## config.mk

```make
export PLATFORM = asap7
export DESIGN_NAME = instr_prefetch_queue_flat
export DESIGN_NICKNAME = d
export VERILOG_FILES = /design/src/rtl/instr_prefetch_queue_if.sv /design/src/rtl/instr_prefetch_queue.sv /design/src/flat_wrapper.sv
export SDC_FILE = /design/constraint.sdc
export NUM_CORES = 1
export LEC_CHECK = 0
export BUFFER_PORTS_ARGS = -buffer_cell BUFx4_ASAP7_75t_R
export CORE_ASPECT_RATIO = 1.25
export CORE_UTILIZATION = 30
export CORNER = TC
export CTS_BUF_LIST = BUFx4_ASAP7_75t_R BUFx8_ASAP7_75t_R
export CTS_CLUSTER_SIZE = 20
export DETAILED_ROUTE_END_ITERATION = 10
export PLACE_DENSITY = 0.45
export SYNTH_ARGS = -nofsm -noshare
export SYNTH_HDL_FRONTEND = slang
export SYNTH_SLANG_ARGS = --single-unit
```

## constraint.sdc

```tcl
# times in ps, capacitances in fF
create_clock -name clk -period 750 [get_ports clk]
set_input_delay 150 -clock clk [delete_from_list [all_inputs] [get_ports clk]]
set_output_delay 150 -clock clk [all_outputs]
set_load 2 [all_outputs]
```

## src/rtl/instr_prefetch_queue_if.sv

```systemverilog
// instr_prefetch_queue_if: fetch front-end bundle; redirect in, memory request/response, decode valid/ready (master = fetch block, slave = its environment)
interface instr_prefetch_queue_if;
  logic        redirect_valid;
  logic [31:0] redirect_pc;
  logic        mem_req_valid;
  logic [31:0] mem_req_addr;
  logic        mem_req_ready;
  logic        mem_rsp_valid;
  logic [31:0] mem_rsp_data;
  logic        instr_valid;
  logic [31:0] instr;
  logic [31:0] instr_pc;
  logic        instr_ready;
  modport master (
    input  redirect_valid, redirect_pc, mem_req_ready, mem_rsp_valid, mem_rsp_data, instr_ready,
    output mem_req_valid, mem_req_addr, instr_valid, instr, instr_pc
  );
  modport slave (
    output redirect_valid, redirect_pc, mem_req_ready, mem_rsp_valid, mem_rsp_data, instr_ready,
    input  mem_req_valid, mem_req_addr, instr_valid, instr, instr_pc
  );
endinterface

```

## src/rtl/instr_prefetch_queue.sv

```systemverilog
// instr_prefetch_queue: credit-limited fetch PC issuer with in-order response FIFO and redirect flush; ports clk, rst, bus (instr_prefetch_queue_if.master)
module instr_prefetch_queue #(
  parameter int          DEPTH    = 4,
  parameter logic [31:0] RESET_PC = 32'h0
) (
  input logic                    clk,
  input logic                    rst,
  instr_prefetch_queue_if.master bus
);
  localparam int AW = $clog2(DEPTH);
  localparam int CW = AW + 1;
  typedef enum logic {RUN, FLUSH} state_t;
  state_t        r_state, w_state_n;
  logic [31:0]   r_pc, w_pc_n;
  logic [CW-1:0] r_out, r_disc, r_cnt, w_out_n, w_disc_n, w_cnt_n;
  logic [CW:0]   w_sum;
  logic [AW-1:0] r_wp, r_rp, r_tw, r_tr;
  logic [31:0]   r_data [DEPTH];
  logic [31:0]   r_ipc [DEPTH];
  logic [31:0]   r_tag [DEPTH];
  logic          r_req_v, w_req_v_n, w_acc, w_pop, w_push, w_valid;
  always_comb begin
    w_valid   = r_cnt != '0;
    w_acc     = r_req_v & bus.mem_req_ready;
    w_pop     = w_valid & bus.instr_ready;
    w_push    = bus.mem_rsp_valid & ~bus.redirect_valid & (r_disc == '0);
    w_out_n   = r_out + CW'(w_acc) - CW'(bus.mem_rsp_valid);
    w_disc_n  = bus.redirect_valid ? w_out_n :
                (bus.mem_rsp_valid && r_disc != '0) ? r_disc - CW'(1) : r_disc;
    w_cnt_n   = bus.redirect_valid ? '0 : r_cnt + CW'(w_push) - CW'(w_pop);
    w_state_n = bus.redirect_valid ? (w_disc_n != '0 ? FLUSH : RUN) :
                (w_disc_n == '0 ? RUN : r_state);
    w_pc_n    = bus.redirect_valid ? (bus.redirect_pc & ~32'h3) : w_acc ? r_pc + 32'd4 : r_pc;
    w_sum     = {1'b0, w_cnt_n} + {1'b0, w_out_n};
    w_req_v_n = (w_state_n == RUN) && (w_sum < (CW+1)'(DEPTH));
  end
  always_ff @(posedge clk) begin
    if (rst) begin
      r_state <= RUN;
      r_pc    <= RESET_PC;
      r_out   <= '0;
      r_disc  <= '0;
      r_cnt   <= '0;
      r_req_v <= 1'b0;
      r_wp    <= '0;
      r_rp    <= '0;
      r_tw    <= '0;
      r_tr    <= '0;
    end else begin
      r_state <= w_state_n;
      r_pc    <= w_pc_n;
      r_out   <= w_out_n;
      r_disc  <= w_disc_n;
      r_cnt   <= w_cnt_n;
      r_req_v <= w_req_v_n;
      if (w_acc) begin
        r_tag[r_tw] <= r_pc;
        r_tw        <= r_tw + AW'(1);
      end
      if (bus.mem_rsp_valid) r_tr <= r_tr + AW'(1);
      if (w_push) begin
        r_data[r_wp] <= bus.mem_rsp_data;
        r_ipc[r_wp]  <= r_tag[r_tr];
      end
      r_wp <= bus.redirect_valid ? '0 : r_wp + AW'(w_push);
      r_rp <= bus.redirect_valid ? '0 : r_rp + AW'(w_pop);
    end
  end
  assign bus.mem_req_valid = r_req_v;
  assign bus.mem_req_addr  = r_pc;
  assign bus.instr_valid   = w_valid;
  assign bus.instr         = w_valid ? r_data[r_rp] : '0;
  assign bus.instr_pc      = w_valid ? r_ipc[r_rp] : '0;
endmodule

```

## src/flat_wrapper.sv

```systemverilog
// flat-port wrapper written by rule: the top's interface ports become plain ports
module instr_prefetch_queue_flat 
#(
  parameter int          DEPTH    = 4,
  parameter logic [31:0] RESET_PC = 32'h0
)
  (clk, rst, bus_redirect_valid, bus_redirect_pc, bus_mem_req_ready, bus_mem_rsp_valid, bus_mem_rsp_data, bus_instr_ready, bus_mem_req_valid, bus_mem_req_addr, bus_instr_valid, bus_instr, bus_instr_pc);
  instr_prefetch_queue_if bus_i ();
  input logic clk;
  input logic rst;
  input wire logic [$bits(bus_i.redirect_valid)-1:0] bus_redirect_valid;
  input wire logic [$bits(bus_i.redirect_pc)-1:0] bus_redirect_pc;
  input wire logic [$bits(bus_i.mem_req_ready)-1:0] bus_mem_req_ready;
  input wire logic [$bits(bus_i.mem_rsp_valid)-1:0] bus_mem_rsp_valid;
  input wire logic [$bits(bus_i.mem_rsp_data)-1:0] bus_mem_rsp_data;
  input wire logic [$bits(bus_i.instr_ready)-1:0] bus_instr_ready;
  output wire logic [$bits(bus_i.mem_req_valid)-1:0] bus_mem_req_valid;
  output wire logic [$bits(bus_i.mem_req_addr)-1:0] bus_mem_req_addr;
  output wire logic [$bits(bus_i.instr_valid)-1:0] bus_instr_valid;
  output wire logic [$bits(bus_i.instr)-1:0] bus_instr;
  output wire logic [$bits(bus_i.instr_pc)-1:0] bus_instr_pc;
  assign bus_i.redirect_valid = bus_redirect_valid;
  assign bus_i.redirect_pc = bus_redirect_pc;
  assign bus_i.mem_req_ready = bus_mem_req_ready;
  assign bus_i.mem_rsp_valid = bus_mem_rsp_valid;
  assign bus_i.mem_rsp_data = bus_mem_rsp_data;
  assign bus_i.instr_ready = bus_instr_ready;
  assign bus_mem_req_valid = bus_i.mem_req_valid;
  assign bus_mem_req_addr = bus_i.mem_req_addr;
  assign bus_instr_valid = bus_i.instr_valid;
  assign bus_instr = bus_i.instr;
  assign bus_instr_pc = bus_i.instr_pc;
  instr_prefetch_queue #(.DEPTH(DEPTH), .RESET_PC(RESET_PC)) u_core (.clk(clk), .rst(rst), .bus(bus_i));
endmodule
```

==> metrics.yaml, run 1 <==
cts_root_buffer: "BUFx8"
rsz0062_at_grt: "false"
grt.busiest_layer: "M2"
min_period_ps: 659
start_util_pct: 30.2
cts_sinks: 419
holdPathStages: 1
clk_pin_slew_ps: 15
max_clock_freq_ghz: 1.52
vias_per_cell: 7.24
overflow: 0
area_delta_synth_final_pct: 9.90
critical_path.max_stage_delay_ps: 132
synthesis.area_um2: 290
cp-start-kind: "register"
synth_top_area_cell: "DFFHQNx1"
cts_tree: "done"
gr-usage-m3_pct: 15.6
ys_ff_latch: 419
slowest_stage: "DFFHQNx3"
dieArea_mm2: 0.00110
final_common_cell: "DFFHQNx1"
ctsHoldBuffers: 0
dr.pass1.iters: 4
cp_num_cells: 5
htree_num_levels: 2
n_fill_cell: 4457
io_buffers: 161
cts_setup_buffers: 0
yosysWarnings: 1
hold_violations: 0
setup_tns_ps: 0
crit_family: "flip-flops"
die_y_um: 36.8
cp_cell_sequence: "BUFx24 > NAND2x1 > OA211x2 > OA21x2 > BUFx4"
min_path_type: "reg -> reg"
place.gp.congestion: 0.525
grt_pass1_wl_um: 10300
syn_area_per_cell_um2: 0.126
cp-end-kind: "output port"
ys_types: 37
fin_area_um2: 319
relSlewSlack_pct: 14.5
synthDominantCellAreaShare_pct: 42.1
worstMarginPinSlew_ps: 274
diodes: 0
setup_viol: 0
synth_cells: 2295
skew_ps: 7.41
cts-buffers-inserted: 53
cts-resized-gates: 0
cp_max_fo: 148
drc: 0
drtAntennaViolNets: 0
drt-total-wl_um: 6900
finalWorstSetupSlack_ps: 90.6
num-nets-final: 2429
placed_cell_area_um2: 305
worstPathArrival_ps: 509
netlist_top_cells_area: "DFFHQNx1 (42%), NAND2x1 (9.6%), OA21x2 (9.0%)"
wl_per_cell_um: 2.54
ys_seq_area_share_pct: 42.1
r2r_cells: 6
slew_viol_final: 0
powerDensity_mw_per_mm2: 6570
timing.hold.ws_ps: 53.2
dp_hpwl_um: 4190
m4_usage_pct: 2.05
vias: 19655
place_ws_ps: 223
reg2reg_slack_ps: 302
fin_crit_sh_pct: 87.9
core-area_um2: 959
cts_buffer_depth: 3
worstPathRequired_ps: 600
die_w_um: 29.8
drv_cap: 0
max-vdd-ir-drop_v: 0.00144
grtUsageTotal_pct: 7.42
rows: 128
drt_iter0_markers: 373
final_cell_mix: "DFFHQNx1 (416), NAND2x1 (318), OA21x2 (256)"
insertion_delay_ps: 91
worst-path-buf-inv: 2
leakage_nw: 316
utilization_pct: 33.2
path_class: "reg -> out"
outcome: "finished, final reports clean"
io_pins: 168
drive_above_1_share_pct: 37.2
grt_max_degree: 149
grtUsagem2_pct: 17.0
grt_pass1_vias: 18276
sequential cells by signal, indices dropped and copies added (netlist names), named ones only:
signal                    count
u_core.r_state                1
u_core.r_cnt                  3
u_core.r_out                  3
u_core.r_tw                   2
u_core.bus.mem_req_addr      30
u_core.r_ipc                120
u_core.r_data               128
u_core.bus.mem_req_valid      1
u_core.r_tag                120
u_core.r_rp                   2
u_core.r_disc                 3
u_core.r_wp                   2
u_core.r_tr                   2
cell families (layout without fill, tap and decap cells):
kind of cell	Yosys count	count (layout)	synth area share, %
buffers and inverters	422	516	8.50
DFF	419	419	42.1
AOI/OAI and AO/OA	682	682	24.8
and+or+nand+nor	743	743	23.0
adders and majority gates	2	2	0.141
other	1	4	0.0151
xor gates and xnor gates	26	26	1.45
area by class of cell:
cell class                 instances  area (µm²)  area share [%]
tie                                4       0.175          0.0549
clock inverter                     3       0.277          0.0869
timing repair buffer             193        20.0            6.29
inverter                         233        10.2            3.21
sequential                       419         122            38.4
clock buffer                      87        13.3            4.16
multi-input combinational       1453         143            44.9
tap                              321        9.36            2.94
power breakdown:
part / leakage, nW / switching [mW] / internal [mW]
sequential: 92.7 / 0.110 / 0.894
combinational: 205 / 0.216 / 0.299
clock: 17.9 / 0.240 / 0.334
total: 316 / 0.566 / 1.53
cells in the mapped netlist, drive strengths merged:
library cell  number
DFFHQN           419
NAND2            318
OA21             256
INV              233
OA211            190
BUF              189
AO21             149
AND2             117
NOR2             111
OR3               86
AOI21             66
AND3              33
AND4              33
OR4               24
XNOR2             24
OAI21              7
OR2                7
OR5                7
AO32               6
AO221              5
NOR3               3
AND5               2
FA                 2
NAND3              2
XOR2               2
AO31               1
AOI211             1
OA22               1
TIELO              1
routing by layer:
metal,up-vias,wire (µm),part of all wire (%)
M7,-,0,0
M6,0,0,0
M5,0,154,2.2
M4,130,479,6.9
M3,790,3400,49
M2,10968,2870,42
M1,7767,-,-
path summary, 6_finish.rpt:
check	start	end
max	u_core.r_rp[1]	bus_instr_pc[14]
min	u_core.r_ipc[0][11]	u_core.r_ipc[0][11]
max reg2reg	u_core.bus.mem_req_valid	u_core.r_tag[3][14]
min reg2reg	u_core.r_ipc[0][11]	u_core.r_ipc[0][11]
per-stage QoR:
step                power (mW)  cells
floorplan                 1.46   2298
global placement          1.54   2623
detailed placement        1.54   2623
CTS                       2.11   2713
global route              2.17   2713
finish                    2.09   2713
No activity file was read; power rests on OpenSTA's default activity.
==> inputs of run 2 (changes only) <==
- clock period: 750 -> 845 ps (I/O delays scaled with it)
==> metrics.yaml, run 2 (synthesis results as in run 1) <==
outcome: "finished with violations"
violations: "slew limit"
vias_per_cell: 7.28
m4_length_um: 499
dp_hpwl_um: 4210
worstPathRequired_ps: 676
top_layer: "M5"
io_buffers: 161
top_regs: "u_core.r_data x128, u_core.r_ipc x120, u_core.r_tag x120"
skew_ps: 7.04
slew_viol_final: 12
cts-resized-gates: 0
rr_startpoint: "u_core.bus.mem_req_valid"
grt_pass1_wl_um: 10400
final_common_cell: "DFFHQNx1"
finalWorstSetupSlack_ps: 205
n_fill_cell: 4529
drt-m2-wl_um: 2910
cp-end-kind: "output port"
cts_buffer_depth: 3
core-area_um2: 959
drc: 0
hold_start: "u_core.r_ipc[0][11]"
grt_max_degree: 177
diodes: 0
vias: 19738
rows: 128
ctsHoldBuffers: 0
setup_viol: 0
min_path_type: "reg -> reg"
max_clock_freq_ghz: 1.56
htree_num_levels: 2
drtAntennaViolNets: 0
num-nets-final: 2430
crit_path_start: "u_core.r_rp[1]"
cts_tree: "done"
cts_setup_buffers: 0
cp_max_fo: 176
clk_pin_slew_ps: 15
place.gp.congestion: 0.530
insertion_delay_ps: 91
rsz0062_at_grt: "false"
wl_m3_um: 3380
relSlewSlack_pct: -1.48
fin_crit_sh_pct: 75.8
worstMarginPinSlew_ps: 325
path_class: "reg -> out"
cts_root_buffer: "BUFx8"
drt-total-wl_um: 6940
final_cell_mix: "DFFHQNx1 (416), NAND2x1 (318), OA21x2 (256)"
placed_cell_area_um2: 305
p_total_mw: 1.87
leakage_nw: 315
timing.hold.ws_ps: 53.5
worstPathArrival_ps: 471
dr.pass1.iters: 4
wl_per_cell_um: 2.56
die_w_um: 29.8
cts-buffers-inserted: 53
grtUsageTotal_pct: 7.46
top_register: "u_core.r_data"
setup_tns_ps: 0
drv_cap: 0
drive_above_1_share_pct: 37.2
start_util_pct: 30.2
fin_area_um2: 319
grt_pass1_vias: 18262
drt_iter0_markers: 358
hold_violations: 0
overflow: 0
die_y_um: 36.8
place_ws_ps: 190
dieArea_mm2: 0.00110
cp-start-kind: "register"
powerDensity_mw_per_mm2: 5860
min_period_ps: 640
io_pins: 168
max-vdd-ir-drop_v: 0.00132
area_delta_synth_final_pct: 9.87
cts_sinks: 419
largest_register_ffs: 128
## run 2: changes by cell type in the layout (fill, tap and decap cells not counted), sizes merged
cell / before / now
BUF: 280 / 278
INV: 236 / 238
## run 2: cell type report
class,count,area (µm²),area share [%]
Clock inverter,5,0.379,0.119
Sequential cell,419,122,38.4
Timing Repair Buffer,194,19.8,6.21
Inverter,233,10.2,3.21
Multi-Input combinational cell,1453,143,44.9
Clock buffer,84,13.3,4.18
Tap cell,321,9.36,2.94
Tie cell,4,0.175,0.0549
## run 2: per-layer routing
layer,vias to the layer above,GRT usage [%]
M1,7769,-
M2,11046,17.2
M3,800,15.5
M4,123,2.10
M5,0,1.31
M6,0,0
M7,-,0
## run 2: worst max-delay path, stage by stage (launching register included)
cell	delay [ps]
DFFHQNx3	111
BUFx24	56
NAND2x1	48
OA211x2	35
OA21x2	24
BUFx4	25
## run 2: worst paths after layout
| check | to | cells after the start | slack, ps |
|---|---|---|---|
| min | u_core.r_ipc[0][11] | 1 | 54 |
| min reg2reg | u_core.r_ipc[0][11] | 1 | 54 |
| max reg2reg | u_core.r_tag[3][17] | 6 | 383 |
| max | bus_instr[21] | 5 | 205 |
## run 2: stage by stage
stage	std cells	util, %
finish	2713	33.2
global route	2713	33.2
CTS	2713	33.2
detailed placement	2624	31.8
global placement	2624	31.8
floorplan	2298	-
## run 2: report_power, final
part           switching (mW)  internal, mW  total [mW]
registers              0.0945         0.793       0.888
logic                   0.197         0.265       0.462
clock network           0.217         0.300       0.517
==> inputs of run 3 (changes only) <==
- PLACE_DENSITY: 0.45 -> 0.46
- clock period: 845 -> 546 ps (I/O delays scaled with it)
==> metrics.yaml, run 3 (synthesis results as in run 1) <==
outcome: "finished, final reports clean"
area_delta_synth_final_pct: 10.3
final_cell_mix: "DFFHQNx1 (416), NAND2x1 (318), OA21x2 (256)"
insertion_delay_ps: 89
reg2reg_slack_ps: 144
instances_no_fill: 2726
dieArea_mm2: 0.00110
dr.pass1.iters: 4
worstPathArrival_ps: 411
cp-end-kind: "output port"
io_pins: 168
final_common_cell: "DFFHQNx1"
drc: 0
place.gp.congestion: 0.524
top_regs: "u_core.r_data x128, u_core.r_ipc x120, u_core.r_tag x120"
cts_setup_buffers: 0
worstPathRequired_ps: 437
num-nets-final: 2435
seq_area_um2: 122
max-vdd-ir-drop_v: 0.00207
r2r_cells: 7
largest_register_ffs: 128
wl_per_cell_um: 2.49
hold_start: "bus_redirect_pc[11]"
cts_buffer_depth: 3
overflow: 0
die_w_um: 29.8
n_fill_cell: 4494
min_period_ps: 520
rr_endpoint: "u_core.r_data[1][9]"
relSlewSlack_pct: 12.6
drtAntennaViolNets: 0
hold_violations: 0
rsz0062_at_grt: "false"
slew_viol_final: 0
dpl.cell_count: 2630
worst-path-buf-inv: 2
powerDensity_mw_per_mm2: 9080
core-area_um2: 959
whs_endpoint: "u_core.bus.mem_req_addr[11]"
cts-buffers-inserted: 52
fin_crit_sh_pct: 95.3
grt_pass1_wl_um: 10200
drt-total-wl_um: 6780
drt_iter0_markers: 329
htree_num_levels: 2
rows: 128
top_register: "u_core.r_data"
cts_sinks: 419
crit_family: "flip-flops"
drv_cap: 0
path_class: "reg -> out"
cp_max_fo: 112
skew_ps: 5.92
cp_cell_sequence: "BUFx6f > NAND2x1 > OA211x2 > OA21x2 > BUFx4"
setup_viol: 0
setup_tns_ps: 0
cts-resized-gates: 0
vias_per_cell: 7.24
critical_path.max_stage_delay_ps: 75
diodes: 0
grt_pass1_vias: 18214
dp_hpwl_um: 4160
start_util_pct: 30.2
cts_tree: "done"
rr_startpoint: "u_core.r_disc[0]"
die_y_um: 36.8
holdPathStages: 3
cp-start-kind: "register"
io_buffers: 161
min_path_type: "in -> reg"
drive_above_1_share_pct: 37.5
cp_num_cells: 5
grtUsageTotal_pct: 7.31
multi_input_area_um2: 143
ctsHoldBuffers: 0
grt_max_degree: 113
slowest_stage: "DFFHQNx3"
max_clock_freq_ghz: 1.92
vias: 19740
clk_pin_slew_ps: 16
leakage_nw: 317
cts_root_buffer: "BUFx8"
worstMarginPinSlew_ps: 280
## run 3: cell count changes in the layout (fill, tap and decap cells not counted), sizes merged
cell / previous run / this run
INV: 238 / 239
BUF: 278 / 290
## run 3: per-layer routing
metal / wire (µm) / vias up / global-route usage [%]
M1: - / 7789 / -
M2: 2890 / 11018 / 17.2
M3: 3240 / 797 / 14.9
M4: 509 / 136 / 2.08
M5: 141 / 0 / 1.26
M6: 0 / 0 / 0
M7: 0 / - / 0
## run 3: worst max path at each step
stage,startpoint,to
floorplan,bus_mem_rsp_valid,u_core.bus.mem_req_valid
global placement,bus_mem_rsp_valid,u_core.r_data[1][10]
detailed placement,bus_mem_rsp_valid,u_core.r_data[1][9]
CTS,u_core.r_rp[0],bus_instr[30]
global route,u_core.r_rp[1],bus_instr[18]
finish,u_core.r_rp[1],bus_instr[21]
## run 3: area by class of cell
class / count / share of cell area, %
tap: 321 / 2.93
timing repair buffer: 200 / 6.42
multi-input combinational: 1453 / 44.7
tie: 4 / 0.0547
inverter: 233 / 3.19
clock buffer: 90 / 4.35
sequential: 419 / 38.2
clock inverter: 6 / 0.123
## run 3: metrics by stage
stage	util [%]	hold WS, ps	power [mW]	worst slack, ps	area, µm²
2_1_floorplan	-	52.1	2.01	145	290
3_3_place_gp	31.9	53.2	2.11	91.1	306
3_5_place_dp	31.9	53.6	2.12	90.6	306
4_1_cts	33.4	40.3	2.93	39.2	320
5_1_grt	33.4	39.9	3.00	21.0	320
6_report	33.4	49.3	2.90	25.7	320
## run 3: worst min-delay path, stage by stage
cell and delay (ps):
BUFx4 22, NAND2x1 11, AOI21x1 10
## run 3: power breakdown
part	internal, mW	switching (mW)
clock network	0.484	0.333
logic	0.412	0.300
registers	1.23	0.148
